==> config.mk <==
export PLATFORM = asap7
export DESIGN_NAME = rgmii_inband_status_mon_flat
export DESIGN_NICKNAME = d
export VERILOG_FILES = /design/src/rtl/rgmii_inband_status_mon_if.sv /design/src/rtl/rgmii_inband_status_mon.sv /design/src/flat_wrapper.sv
export SDC_FILE = /design/constraint.sdc
export NUM_CORES = 1
export LEC_CHECK = 0
export BUFFER_PORTS_ARGS = -buffer_cell BUFx2_ASAP7_75t_R
export CAP_MARGIN = 20
export CORE_AREA = 2 2 9.7 9.9
export CORNER = BC
export DETAILED_ROUTE_END_ITERATION = 10
export DIE_AREA = 0 0 11.7 11.9
export GPL_TIMING_DRIVEN = 0
export PLACE_DENSITY = 0.8
export SYNTH_ARGS = -nofsm -noshare
export SYNTH_HDL_FRONTEND = slang
export SYNTH_SLANG_ARGS = --single-unit
export TNS_END_PERCENT = 10
==> constraint.sdc <==
# times in ps, capacitances in fF
create_clock -name clk_clk -period 260 [get_ports clk_clk]
set_input_delay 13 -clock clk_clk [delete_from_list [all_inputs] [get_ports clk_clk]]
set_output_delay 13 -clock clk_clk [all_outputs]
set_load 2 [all_outputs]
==> src/rtl/rgmii_inband_status_mon_if.sv <==
// RGMII receive-side bundle: pin-side inputs and the re-registered copy towards the MAC.
interface rgmii_inband_status_mon_if;
  logic [3:0] rgmii_rxd_in;
  logic       rgmii_rx_ctl_in;
  logic [3:0] rgmii_rxd_out;
  logic       rgmii_rx_ctl_out;

  modport master (
    output rgmii_rxd_in, rgmii_rx_ctl_in,
    input  rgmii_rxd_out, rgmii_rx_ctl_out
  );

  modport slave (
    input  rgmii_rxd_in, rgmii_rx_ctl_in,
    output rgmii_rxd_out, rgmii_rx_ctl_out
  );
endinterface

==> src/rtl/rgmii_inband_status_mon.sv <==
// RGMII in-band status decoder/debouncer driving TSE MAC set_10/set_1000 and link indications.
// Optional status_change_cnt/cnt_clr ports enabled by macro RGMII_STATUS_CHANGE_CNT_EN.
module rgmii_inband_status_mon #(
  parameter int unsigned STABLE_CNT = 8,
  parameter int unsigned LOSS_CNT   = 1024
) (
  input  logic                   clk_clk,
  input  logic                   reset_reset_n,
  rgmii_inband_status_mon_if.slave rgmii,
  output logic                   set_10,
  output logic                   set_1000,
  output logic                   link_up,
  output logic                   full_duplex,
  output logic                   status_change
`ifdef RGMII_STATUS_CHANGE_CNT_EN
  ,
  input  logic                   cnt_clr,
  output logic [15:0]            status_change_cnt
`endif
);

  localparam logic [7:0]  STABLE_V = 8'(STABLE_CNT);
  localparam logic [15:0] LOSS_V   = 16'(LOSS_CNT);

  typedef enum logic {LINK_DOWN, LINK_UP} state_t;

  state_t      state_q;
  logic [3:0]  cand_q, cand_d;
  logic [7:0]  qual_q, qual_d;
  logic [15:0] loss_q, loss_d;
  logic [1:0]  speed_q;
  logic        link_up_q, set_10_q, set_1000_q, full_duplex_q, status_change_q;

  logic sample_valid, s_link, s_bad, qualified, loss_hit, differs;

  assign sample_valid = ~rgmii.rgmii_rx_ctl_in;
  assign s_link       = rgmii.rgmii_rxd_in[0];
  assign s_bad        = s_link && (rgmii.rgmii_rxd_in[2:1] == 2'b11);

  // Candidate is kept in RXD bit order {duplex, speed, link}
  always_comb begin
    cand_d = cand_q;
    qual_d = qual_q;
    loss_d = loss_q;
    if (sample_valid) begin
      if (s_bad) begin
        qual_d = '0;
      end else if (rgmii.rgmii_rxd_in == cand_q) begin
        qual_d = (qual_q >= STABLE_V) ? STABLE_V : qual_q + 8'd1;
      end else begin
        cand_d = rgmii.rgmii_rxd_in;
        qual_d = 8'd1;
      end
      if (state_q == LINK_UP) begin
        if (s_link)              loss_d = '0;
        else if (loss_q < LOSS_V) loss_d = loss_q + 16'd1;
      end
    end
  end

  assign qualified = (qual_d == STABLE_V) && cand_d[0];
  assign loss_hit  = (state_q == LINK_UP) && (loss_d == LOSS_V);
  assign differs   = (cand_d[2:1] != speed_q) || (cand_d[3] != full_duplex_q);

  always_ff @(posedge clk_clk or negedge reset_reset_n) begin
    if (!reset_reset_n) begin
      state_q                <= LINK_DOWN;
      cand_q                 <= '0;
      qual_q                 <= '0;
      loss_q                 <= '0;
      speed_q                <= '0;
      link_up_q              <= 1'b0;
      set_10_q               <= 1'b0;
      set_1000_q             <= 1'b0;
      full_duplex_q          <= 1'b0;
      status_change_q        <= 1'b0;
      rgmii.rgmii_rxd_out    <= '0;
      rgmii.rgmii_rx_ctl_out <= 1'b0;
    end else begin
      rgmii.rgmii_rxd_out    <= rgmii.rgmii_rxd_in;
      rgmii.rgmii_rx_ctl_out <= rgmii.rgmii_rx_ctl_in;
      cand_q                 <= cand_d;
      qual_q                 <= qual_d;
      loss_q                 <= loss_d;
      status_change_q        <= 1'b0;
      case (state_q)
        LINK_DOWN: begin
          if (qualified) begin
            state_q         <= LINK_UP;
            link_up_q       <= 1'b1;
            speed_q         <= cand_d[2:1];
            set_1000_q      <= (cand_d[2:1] == 2'b10);
            set_10_q        <= (cand_d[2:1] == 2'b00);
            full_duplex_q   <= cand_d[3];
            status_change_q <= 1'b1;
          end
        end
        LINK_UP: begin
          // Loss takes priority over any simultaneous requalification
          if (loss_hit) begin
            state_q         <= LINK_DOWN;
            loss_q          <= '0;
            link_up_q       <= 1'b0;
            speed_q         <= '0;
            set_1000_q      <= 1'b0;
            set_10_q        <= 1'b0;
            full_duplex_q   <= 1'b0;
            status_change_q <= 1'b1;
          end else if (qualified && differs) begin
            speed_q         <= cand_d[2:1];
            set_1000_q      <= (cand_d[2:1] == 2'b10);
            set_10_q        <= (cand_d[2:1] == 2'b00);
            full_duplex_q   <= cand_d[3];
            status_change_q <= 1'b1;
          end
        end
        default: state_q <= LINK_DOWN;
      endcase
    end
  end

  assign link_up       = link_up_q;
  assign set_10        = set_10_q;
  assign set_1000      = set_1000_q;
  assign full_duplex   = full_duplex_q;
  assign status_change = status_change_q;

`ifdef RGMII_STATUS_CHANGE_CNT_EN
  logic [15:0] cnt_q;

  always_ff @(posedge clk_clk or negedge reset_reset_n) begin
    if (!reset_reset_n)                         cnt_q <= '0;
    else if (cnt_clr)                           cnt_q <= '0;
    else if (status_change_q && (cnt_q != '1))  cnt_q <= cnt_q + 16'd1;
  end

  assign status_change_cnt = cnt_q;
`endif

endmodule

==> src/flat_wrapper.sv <==
// flat-port wrapper written by rule: the top's interface ports become plain ports
module rgmii_inband_status_mon_flat 
#(
  parameter int unsigned STABLE_CNT = 8,
  parameter int unsigned LOSS_CNT   = 1024
)
  (clk_clk, reset_reset_n, set_10, set_1000, link_up, full_duplex, status_change, rgmii_rgmii_rxd_in, rgmii_rgmii_rx_ctl_in, rgmii_rgmii_rxd_out, rgmii_rgmii_rx_ctl_out);
  rgmii_inband_status_mon_if rgmii_i ();
  input  logic clk_clk;
  input  logic reset_reset_n;
  output logic set_10;
  output logic set_1000;
  output logic link_up;
  output logic full_duplex;
  output logic status_change;
  input wire logic [$bits(rgmii_i.rgmii_rxd_in)-1:0] rgmii_rgmii_rxd_in;
  input wire logic [$bits(rgmii_i.rgmii_rx_ctl_in)-1:0] rgmii_rgmii_rx_ctl_in;
  output wire logic [$bits(rgmii_i.rgmii_rxd_out)-1:0] rgmii_rgmii_rxd_out;
  output wire logic [$bits(rgmii_i.rgmii_rx_ctl_out)-1:0] rgmii_rgmii_rx_ctl_out;
  assign rgmii_i.rgmii_rxd_in = rgmii_rgmii_rxd_in;
  assign rgmii_i.rgmii_rx_ctl_in = rgmii_rgmii_rx_ctl_in;
  assign rgmii_rgmii_rxd_out = rgmii_i.rgmii_rxd_out;
  assign rgmii_rgmii_rx_ctl_out = rgmii_i.rgmii_rx_ctl_out;
  rgmii_inband_status_mon #(.STABLE_CNT(STABLE_CNT), .LOSS_CNT(LOSS_CNT)) u_core (.clk_clk(clk_clk), .reset_reset_n(reset_reset_n), .rgmii(rgmii_i), .set_10(set_10), .set_1000(set_1000), .link_up(link_up), .full_duplex(full_duplex), .status_change(status_change));
endmodule
[After elaboration in Yosys (flattened, before gate mapping)]
Cells that the tools add are included.
Operators by class
  $add $sub $neg: 2
  multiply operators: 0
  divide/modulo/power cells: 0
  order comparisons: 2
  equality and inequality tests: 10
  shift operators: 0
  muxes and demuxes: 38
  bitwise gates (word level): 1
  reductions and logical operators: 8
Operators with widths (count)
  16-bit two-way mux: 6
  8-bit two-way mux: 4
  16-bit by 1-bit adder with 16-bit output (second input constant): 1
  16-bit by 11-bit equality test with 1-bit output (second input constant): 1
  16-bit by 11-bit less-than comparator with 1-bit output (second input constant): 1
  1-bit two-way mux: 15
  4-bit two-way mux: 3
  1-bit one-hot mux with 2 select lines: 6
  8-bit by 1-bit adder with 8-bit output (second input constant): 1
  8-bit by 4-bit equality test with 1-bit output (second input constant): 1
  8-bit by 4-bit greater-or-equal comparator with 1-bit output (second input constant): 1
  2-bit two-way mux: 3
  2-bit equality test (second input constant): 2
  4-bit equality test: 1
  1-bit logical AND: 4
  2-bit one-hot mux with 2 select lines: 1
  2-bit AND reduction: 2
  3-bit != test (second input constant): 1
  2-bit logical NOT: 1
  2-bit by 1-bit != test with 1-bit output (second input constant): 1
  2-bit != test: 1
  2-bit != test (second input constant): 1
  1-bit logical OR: 1
  1-bit != test: 1
  1-bit inverter: 1
Storage, ports and cells
  register bits after elaboration: 41
  latch bits: 0
  memory bits (writable): 0
  bits in read-only memories: 0
  input bits: 7
  output and inout bits: 10
  logic and storage cells: 73
  memories kept: 0

[Logic depth before layout (Yosys ltp)]
Gate-level depths: netlist (run 1).
  depth in word-level cells: 11
  depth in mapped cells: 8
  depth with buffers taken out: 7

[Worst setup path after synthesis (run 1)]
OpenSTA, ideal clock, no wires.
  path kind: flip-flop to flip-flop
  start: register u_core.state_q
  end: register u_core.status_change_q (netlist: u_core.status_change)
  setup time: 15.0 ps
  arrival time: 218.4 ps
  data required time: 245.0 ps
  setup slack: 26.6 ps
  stages on the path, launching flop included: 8
  buffers on the path: 1
  period minus slack after synthesis: 233.4 ps
  path through: DFFASRHQNx1 INVx1 AND3x1 AND5x1 AO21x1 AND4x1 BUFx3 AO32x1
On the way
  cells in the longest elaborated chain, start to end: 6
  elaborated cells on any way between the ends: 7
  classes of those cells: eq/ne: 1; mux: 4; bitwise: 1; reduce/logical: 1
RTL lines
  start, declared: RTL line rgmii_inband_status_mon.sv:27  | state_t state_q;
  start signal, assigned: RTL line rgmii_inband_status_mon.sv:67  | state_q <= LINK_DOWN;
  start signal, assigned: RTL line rgmii_inband_status_mon.sv:89  | state_q <= LINK_UP;
  start signal, assigned: RTL line rgmii_inband_status_mon.sv:101  | state_q <= LINK_DOWN;
  16-bit two-way mux: RTL line rgmii_inband_status_mon.sv:54  | if (state_q == LINK_UP) begin
  16-bit two-way mux: RTL line rgmii_inband_status_mon.sv:45  | if (sample_valid) begin
  16-bit by 11-bit equality test with 1-bit output: RTL line rgmii_inband_status_mon.sv:62  | assign loss_hit = (state_q == LINK_UP) && (loss_d == LOSS_V);
  1-bit logical AND: RTL line rgmii_inband_status_mon.sv:62
  1-bit two-way mux: RTL line rgmii_inband_status_mon.sv:100  | if (loss_hit) begin
  1-bit one-hot mux with 2 select lines (*): RTL line rgmii_inband_status_mon.sv:86  | case (state_q)
  end signal, assigned: RTL line rgmii_inband_status_mon.sv:85  | status_change_q <= 1'b0;
  end signal, assigned: RTL line rgmii_inband_status_mon.sv:95  | status_change_q <= 1'b1;
  end signal, assigned: RTL line rgmii_inband_status_mon.sv:108  | status_change_q <= 1'b1;
  end, declared: RTL line rgmii_inband_status_mon.sv:32  | logic link_up_q, set_10_q, set_1000_q, full_duplex_q, status_change_q;
Every way passes the cells marked *; elsewhere a longest branch is shown, timed or not.
A chain may end at the register's enable or synchronous reset.

[Worst setup path in the final report (run 1)]
  start: register u_core.loss_q[2]
  end: register u_core.status_change_q (netlist: u_core.status_change)
On the way
  cells in the longest elaborated chain, start to end: 9
  elaborated cells on any way between the ends: 10
  classes of those cells: add/sub: 1; order compare: 1; eq/ne: 1; mux: 6; reduce/logical: 1
RTL lines
  start, declared: RTL line rgmii_inband_status_mon.sv:30  | logic [15:0] loss_q, loss_d;
  start signal, assigned: RTL line rgmii_inband_status_mon.sv:84  | loss_q <= loss_d;
  16-bit by 1-bit adder with 16-bit output / 16-bit by 11-bit less-than comparator with 1-bit output (equally long branches): RTL line rgmii_inband_status_mon.sv:56  | else if (loss_q < LOSS_V) loss_d = loss_q + 16'd1;
  16-bit two-way mux: RTL line rgmii_inband_status_mon.sv:56
  16-bit two-way mux: RTL line rgmii_inband_status_mon.sv:55  | if (s_link) loss_d = '0;
  16-bit two-way mux: RTL line rgmii_inband_status_mon.sv:54
  16-bit two-way mux (*): RTL line rgmii_inband_status_mon.sv:45
  16-bit by 11-bit equality test with 1-bit output (*): RTL line rgmii_inband_status_mon.sv:62
  1-bit logical AND (*): RTL line rgmii_inband_status_mon.sv:62
  1-bit two-way mux (*): RTL line rgmii_inband_status_mon.sv:100
  1-bit one-hot mux with 2 select lines (*): RTL line rgmii_inband_status_mon.sv:86
Marked as above.

==> flow_summary.json, run 1 <==
{
  "worst_slew_pin_slew_ps": 136,
  "power_frac_comb_pct": 34.6,
  "first_global_vias": 2154,
  "total_leakage_power_nw": 19.4,
  "global_route_wire_length_before_repair_um": 1020,
  "slowest_stage": "DFFASRHQNx1",
  "critPathTopFamily": "simple AND/OR/NAND/NOR gates",
  "final_cell_area_um2": 41.1,
  "tritoncts": "built",
  "track_usage_pct": 5.53,
  "synth-seq-cells": 41,
  "gpl.final_weighted_congestion": 0.589,
  "fillCellCount": 309,
  "chipWidth_um": 11.7,
  "post_cts.repair.setup_buffers": 0,
  "final_net_count": 305,
  "end_kind": "register",
  "seq_area_frac_synth_pct": 45.1,
  "seq_power_share_pct": 38.1,
  "die_h_um": 11.9,
  "final_setup_skew_ps": 3.61,
  "avgSynthCellArea_um2": 0.157,
  "worst-endpoint-arrival_ps": 279,
  "final_core_occ_pct": 71.4,
  "crit_path_cell_trace": "OR4x1 -> OR3x1 -> OR4x1 -> OR3x2 -> OAI21x1 -> AO32x1",
  "fraction_of_final_layout_cells_sized_beyond_drive_strength_1_pct": 30.8,
  "cts.reportedPaths.clkPinSlew_ps": 26,
  "clock_power_share_pct": 27.3,
  "critPathMaxFanout": 8,
  "grt_start_max_net_pins": 42,
  "ir_drop_v": 0.00383,
  "setup.worst_path.class": "register to register",
  "insertedDiodeCount": 0,
  "final-max-slew-violation-count": 0,
  "buffer_cell_driving_the_clock_tree_root": "BUFx2",
  "postRouteWirelength_um": 607,
  "tritoncts_num_sinks": 41,
  "dp_hpwl_um": 429,
  "seqCellArea_um2": 15.5,
  "syn-instance-count": 219,
  "run_status": "completed",
  "place.port_buffers": 16,
  "fmax_mhz": 3950,
  "critPathMaxStageDelay_ps": 61,
  "final_min_period_over_clock_period_pct": 97.3,
  "setup_total_negative_slack_ps": 0,
  "drt_first_iter_violations": 66,
  "global_route.overflow_total": 0,
  "setup-violations-final": 0,
  "cts.htree.levels": 2,
  "syn2layout_area_growth_pct": 19.2,
  "synth_area_um2": 34.5,
  "max_cap_viol_count": 0,
  "timing.critical_path.mode_cell": "OR4x1",
  "postSynth.asyncResetShare_pct": 100,
  "floorplan.core_area_um2": 57.6,
  "rows": 28,
  "power.switching_uw": 205,
  "critPathLaunchType": "register",
  "synthFlopType": "DFFASRHQNx1",
  "ios": 17,
  "footprint_of_the_multi_input_gates_um2": 16.6,
  "clock_latency_ps": 39,
  "swShare_pct": 35.2,
  "critPathBufInv": 0,
  "firstDrtPassIters": 2,
  "clk_path_buf_depth": 2,
  "hold_viol": 0,
  "postRouteAntennaNets": 0,
  "synth.distinct_cells": 43,
  "slew-limit-headroom_pct": 57.4,
  "placedInstanceArea_um2": 39.0,
  "worst_hold_path_type": "primary input to asynchronous set/reset pin",
  "cts_made_buffers": 5,
  "worst_ep_required_time_ps": 286,
  "detail_route.drc_violations": 0,
  "grt_setup_unrepaired": "false",
  "design.die.area_um2": 139,
  "initial_utilization_pct": 59.9,
  "layout_min_cycle_time_ps": 253,
  "cellInternalPower_uw": 377,
  "via_per_inst": 6.73,
  "vias": 2390,
  "ys_warn_count": 1,
  "power.density_cell_area_nw_per_um2": 14200,
  "routed_wire_length_per_instance_um": 1.71
}
==> flip-flops by register name (all words and copies together), names as in the netlist <==
signal                         cells
u_core.loss_q                     16
u_core.status_change               1
u_core.cand_q                      4
u_core.set_1000                    1
u_core.speed_q                     2
u_core.rgmii.rgmii_rxd_out         4
u_core.state_q                     1
u_core.set_10                      1
u_core.full_duplex                 1
u_core.rgmii.rgmii_rx_ctl_out      1
u_core.link_up                     1
u_core.qual_q                      8
==> cell usage after synthesis, drive strengths merged, types with 2 or more instances <==
cell type / n / area [um2]
AO31: 4 / 0.933
AND4: 9 / 0.919
OA21: 4 / 0.408
AOI21: 5 / 0.583
AOI22: 4 / 0.583
AND5: 5 / 0.583
XNOR2: 2 / 0.321
AND3: 10 / 0.875
OA211: 2 / 0.233
DFFASRHQN: 41 / 15.5
INV: 31 / 1.41
OR2: 3 / 0.262
OR5: 4 / 0.467
NAND3: 4 / 0.773
AO22: 3 / 0.394
OAI21: 4 / 0.467
NAND2: 9 / 0.787
AND2: 8 / 0.700
BUF: 9 / 0.919
OA31: 2 / 0.437
OR3: 11 / 1.01
XOR2: 7 / 1.15
OR4: 6 / 0.627
OA221: 2 / 0.467
AO211: 2 / 0.467
NOR2: 13 / 1.14
AO21: 5 / 0.437
AOI221: 4 / 0.816
==> repair_timing <==
item / CTS / global route
endpoints found under the hold margin: 48 / 0
resized for setup: 0 / 1
setup endpoints to repair: 0 / 1
hold buffers: 16 / 0
==> power by group through the flow <==
stage,Clock (mW),Combinational (mW),Sequential (mW)
2_1_floorplan,0,0.168,0.224
3_3_place_gp,0,0.194,0.226
3_5_place_dp,0,0.194,0.227
4_1_cts,0.161,0.201,0.222
5_1_grt,0.167,0.211,0.224
6_report,0.159,0.202,0.222
==> metal layers <==
layer  vias to the layer above  wire (um)  GRT usage, %
M1                         890          -             -
M2                        1341        238          12.9
M3                         149        293          10.7
M4                          10         64          1.98
M5                           0         11          1.32
M6                           0          0             0
M7                           -          0             0
==> stage by stage <==
stage                     power, mW  setup WS, ps  hold WS, ps  std cells
after global routing          0.602          3.28         5.98        355
after detailed placement      0.421          10.5         15.7        331
after global placement        0.420          10.9         15.8        331
final                         0.583          7.06         3.04        355
after floorplan               0.391          26.6        -3.90        259
after CTS                     0.584          4.37         5.48        355
==> cell families after synthesis <==
| group | synth area share (%) |
|---|---|
| other | 0.127 |
| and+or+nand+nor | 24.1 |
| DFF | 45.1 |
| AOI/OAI and AO/OA | 19.3 |
| adders and majority gates | 0.381 |
| buffers and inverters | 6.77 |
| xor gates and xnor gates | 4.27 |
==> worst paths after layout <==
path                                             start  slack, ps  depth (start not counted)                                       to
setup / recovery            u_core.loss_q[2]$_DFF_PN0_          7                          6           u_core.status_change$_DFF_PN0_
hold / removal                           reset_reset_n          3                          2              u_core.loss_q[12]$_DFF_PN0_
setup reg to reg            u_core.loss_q[2]$_DFF_PN0_          7                          6           u_core.status_change$_DFF_PN0_
hold reg to reg            u_core.loss_q[14]$_DFF_PN0_         40                          1              u_core.loss_q[14]$_DFF_PN0_
max in group asynchronous                reset_reset_n        223                          2               u_core.loss_q[4]$_DFF_PN0_
min in group clk_clk             rgmii_rgmii_rxd_in[1]          7                          4  u_core.rgmii.rgmii_rxd_out[1]$_DFF_PN0_
==> cells in the final DEF, fill, tap and decap left out, types with 3 or more instances in the layout <==
cell type,instances
AND2x2,8
INVx1,28
AOI221x1,4
OR4x1,5
AOI21x1,5
XOR2x2,5
AO21x1,5
NAND3x1,3
BUFx2,41
AND5x1,5
OR3x2,3
NOR2x1,13
TIEHIx1,41
AND3x1,10
AO31x2,4
AO22x1,3
DFFASRHQNx1,41
NAND2x1,9
OAI21x1,4
OR3x1,8
OR5x1,4
OR2x2,3
OA21x2,4
AOI22x1,4
AND4x1,9
==> cell type report <==
type / instances / area share (%)
well taps: 56 / 3.97
tie cells: 41 / 4.36
multi-input cells: 137 / 40.3
repair buffers: 32 / 5.67
plain buffers: 9 / 2.23
flip-flops and latches: 41 / 37.8
clock buffers: 8 / 2.20
inverters: 31 / 3.48
Note: power is estimated with default switching activity, not from simulation.
==> inputs of run 2 (changes only) <==
--- a/config.mk
+++ b/config.mk
@@ -13,6 +13,7 @@
 export DIE_AREA = 0 0 11.7 11.9
 export GPL_TIMING_DRIVEN = 0
 export PLACE_DENSITY = 0.8
+export SETUP_SLACK_MARGIN = 50.0
 export SYNTH_ARGS = -nofsm -noshare
 export SYNTH_HDL_FRONTEND = slang
 export SYNTH_SLANG_ARGS = --single-unit
==> run 2 against run 1 <==
Critical path type unchanged. Sequential power about the same. Highest routed layer unchanged. Critical endpoint unchanged. Die area stayed put. Critical path depth up 2. Clock skew is 0.22 ps higher. Largest cell class unchanged.
==> flow_summary.json, run 2 (same netlist as run 1, synthesis figures left out) <==
{
  "critPathMaxFanout": 8,
  "swShare_pct": 36.8,
  "wl_m3_um": 306,
  "floorplan.core_area_um2": 57.6,
  "slew-limit-headroom_pct": 59.1,
  "firstDrtPassIters": 3,
  "cts.reportedPaths.clkPinSlew_ps": 27,
  "final_net_count": 324,
  "layout_min_cycle_time_ps": 231,
  "postRouteWirelength_um": 621,
  "fmax_mhz": 4330,
  "global_route_wire_length_before_repair_um": 1030,
  "power_uw": 575,
  "chipWidth_um": 11.7,
  "tritoncts": "built",
  "setup_ws_ps": 29.1,
  "total_leakage_power_nw": 22.4,
  "final_setup_skew_ps": 3.82,
  "dp_hpwl_um": 429,
  "clock_latency_ps": 40,
  "ir_drop_v": 0.00387,
  "routed_m2_length_um": 240,
  "placed_instance_count": 331,
  "detail_route.drc_violations": 0,
  "grt_setup_unrepaired": "true",
  "worst_ep_required_time_ps": 286,
  "place.port_buffers": 16,
  "ios": 17,
  "max_cap_viol_count": 0,
  "seq_power_share_pct": 38.1,
  "worst_hold_path_type": "primary input to asynchronous set/reset pin",
  "vias": 2447,
  "layout_common_cells": "BUFx2 (41), DFFASRHQNx1 (41), TIEHIx1 (41), INVx1 (28), BUFx3 (17)",
  "largestRegisters": "u_core.loss_q (16), u_core.qual_q (8)",
  "die_h_um": 11.9,
  "via_per_inst": 6.54,
  "critical_path.reg2reg.startpoint": "u_core.loss_q[2]$_DFF_PN0_",
  "power.switching_uw": 211,
  "insertedDiodeCount": 0,
  "pre_cts_slack_ps": 19.4,
  "initial_utilization_pct": 59.9,
  "first_global_vias": 2188,
  "rows": 28,
  "fraction_of_final_layout_cells_sized_beyond_drive_strength_1_pct": 36.2,
  "worst_slew_pin_slew_ps": 131,
  "run_status": "completed",
  "regMostFlops": "u_core.loss_q",
  "worst_case_reg_to_reg_path_depth": 8,
  "power.density_cell_area_nw_per_um2": 13400,
  "tritoncts_num_sinks": 41,
  "largest_register_ff_count": 16,
  "final-max-slew-violation-count": 0,
  "cellInternalPower_uw": 363,
  "worst-endpoint-arrival_ps": 257,
  "clk_path_buf_depth": 2,
  "hold_viol": 0,
  "top_signal_layer_used": "M5",
  "end_kind": "register",
  "worst_r2r_endpoint": "u_core.status_change$_DFF_PN0_",
  "power_frac_comb_pct": 39.7,
  "global_route.overflow_total": 0,
  "drt_first_iter_violations": 58,
  "setup_total_negative_slack_ps": 0,
  "r2r_slack_ps": 29,
  "layoutNonFillerInstCount": 374,
  "final_min_period_over_clock_period_pct": 88.8,
  "clock_power_share_pct": 22.1,
  "cts_made_buffers": 5,
  "design.die.area_um2": 139,
  "buffer_cell_driving_the_clock_tree_root": "BUFx2",
  "gpl.final_weighted_congestion": 0.573,
  "critPathLaunchType": "register",
  "setup-violations-final": 0,
  "grt_start_max_net_pins": 42,
  "routed_wire_length_per_instance_um": 1.66,
  "setup.worst_path.class": "register to register",
  "wl_m4_um": 64,
  "cts.htree.levels": 2,
  "postRouteAntennaNets": 0,
  "track_usage_pct": 5.71,
  "syn2layout_area_growth_pct": 24.7
}
## run 2: cell types whose count changed in the layout (fill, tap and decap cells not counted), moves of 2 or more
cell    before  now
AND3x2       0    2
BUFx12       2    0
AND3x1      10    8
BUFx6f       2    6
BUFx3        2   17
## run 2: final cells by class
class	count	area (um2)
Multi-Input combinational cell	137	16.8
Sequential cell	41	15.5
Fill cell	287	14.6
Timing Repair Buffer	51	4.17
Tie cell	41	1.79
Tap cell	56	1.63
Inverter	31	1.43
Buffer	9	0.977
Clock buffer	7	0.612
Clock inverter	1	0.0729
## run 2: worst max-delay path, stage by stage (launching register included)
cell and delay [ps]:
DFFASRHQNx1 54, BUFx3 20, OR2x2 18, OR4x1 26
AO221x1 25, NOR3x1 11, AND4x1 24, BUFx6f 17
AO32x1 20
## run 2: how the worst max path moves through the flow
stage | start | cells after the start | slack [ps] | endpoint
after floorplan | u_core.loss_q[2]$_DFF_PN0_ | 6 | 34 | u_core.status_change$_DFF_PN0_
after CTS | u_core.loss_q[1]$_DFF_PN0_ | 7 | 29 | u_core.status_change$_DFF_PN0_
final | u_core.loss_q[2]$_DFF_PN0_ | 8 | 29 | u_core.status_change$_DFF_PN0_
after detailed placement | u_core.loss_q[2]$_DFF_PN0_ | 6 | 19 | u_core.status_change$_DFF_PN0_
after global routing | u_core.loss_q[2]$_DFF_PN0_ | 8 | 25 | u_core.status_change$_DFF_PN0_
after global placement | u_core.loss_q[2]$_DFF_PN0_ | 6 | 20 | u_core.status_change$_DFF_PN0_
## run 2: repair_timing
item | CTS | global route
pin swaps | 4 | 4
endpoints found under the hold margin | 48 | 0
setup buffers | 12 | 7
hold buffers | 16 | 0
gates resized for setup | 4 | 0
endpoints found under the setup margin | 9 | 9
## run 2: per-layer routing
metal | vias up | track usage [%]
M4 | 10 | 2.01
M2 | 1366 | 13.3
M7 | - | 0
M3 | 142 | 11.2
M1 | 929 | -
M6 | 0 | 0
M5 | 0 | 1.35
## run 2: power by group through the flow
stage | logic (mW) | clock network (mW) | registers [mW]
after global placement | 0.195 | 0 | 0.227
after global routing | 0.238 | 0.136 | 0.221
after floorplan | 0.168 | 0 | 0.224
final | 0.228 | 0.127 | 0.219
after CTS | 0.219 | 0.129 | 0.219
after detailed placement | 0.196 | 0 | 0.227
## run 2: stage by stage
stage          hold slack, ps  utilization [%]  area, um2
2_1_floorplan           -3.90                -       36.4
6_report                 4.00             74.7       43.0
3_3_place_gp             15.8             68.1       39.2
3_5_place_dp             15.9             68.1       39.2
5_1_grt                  6.21             74.7       43.0
4_1_cts                  6.21             73.5       42.3
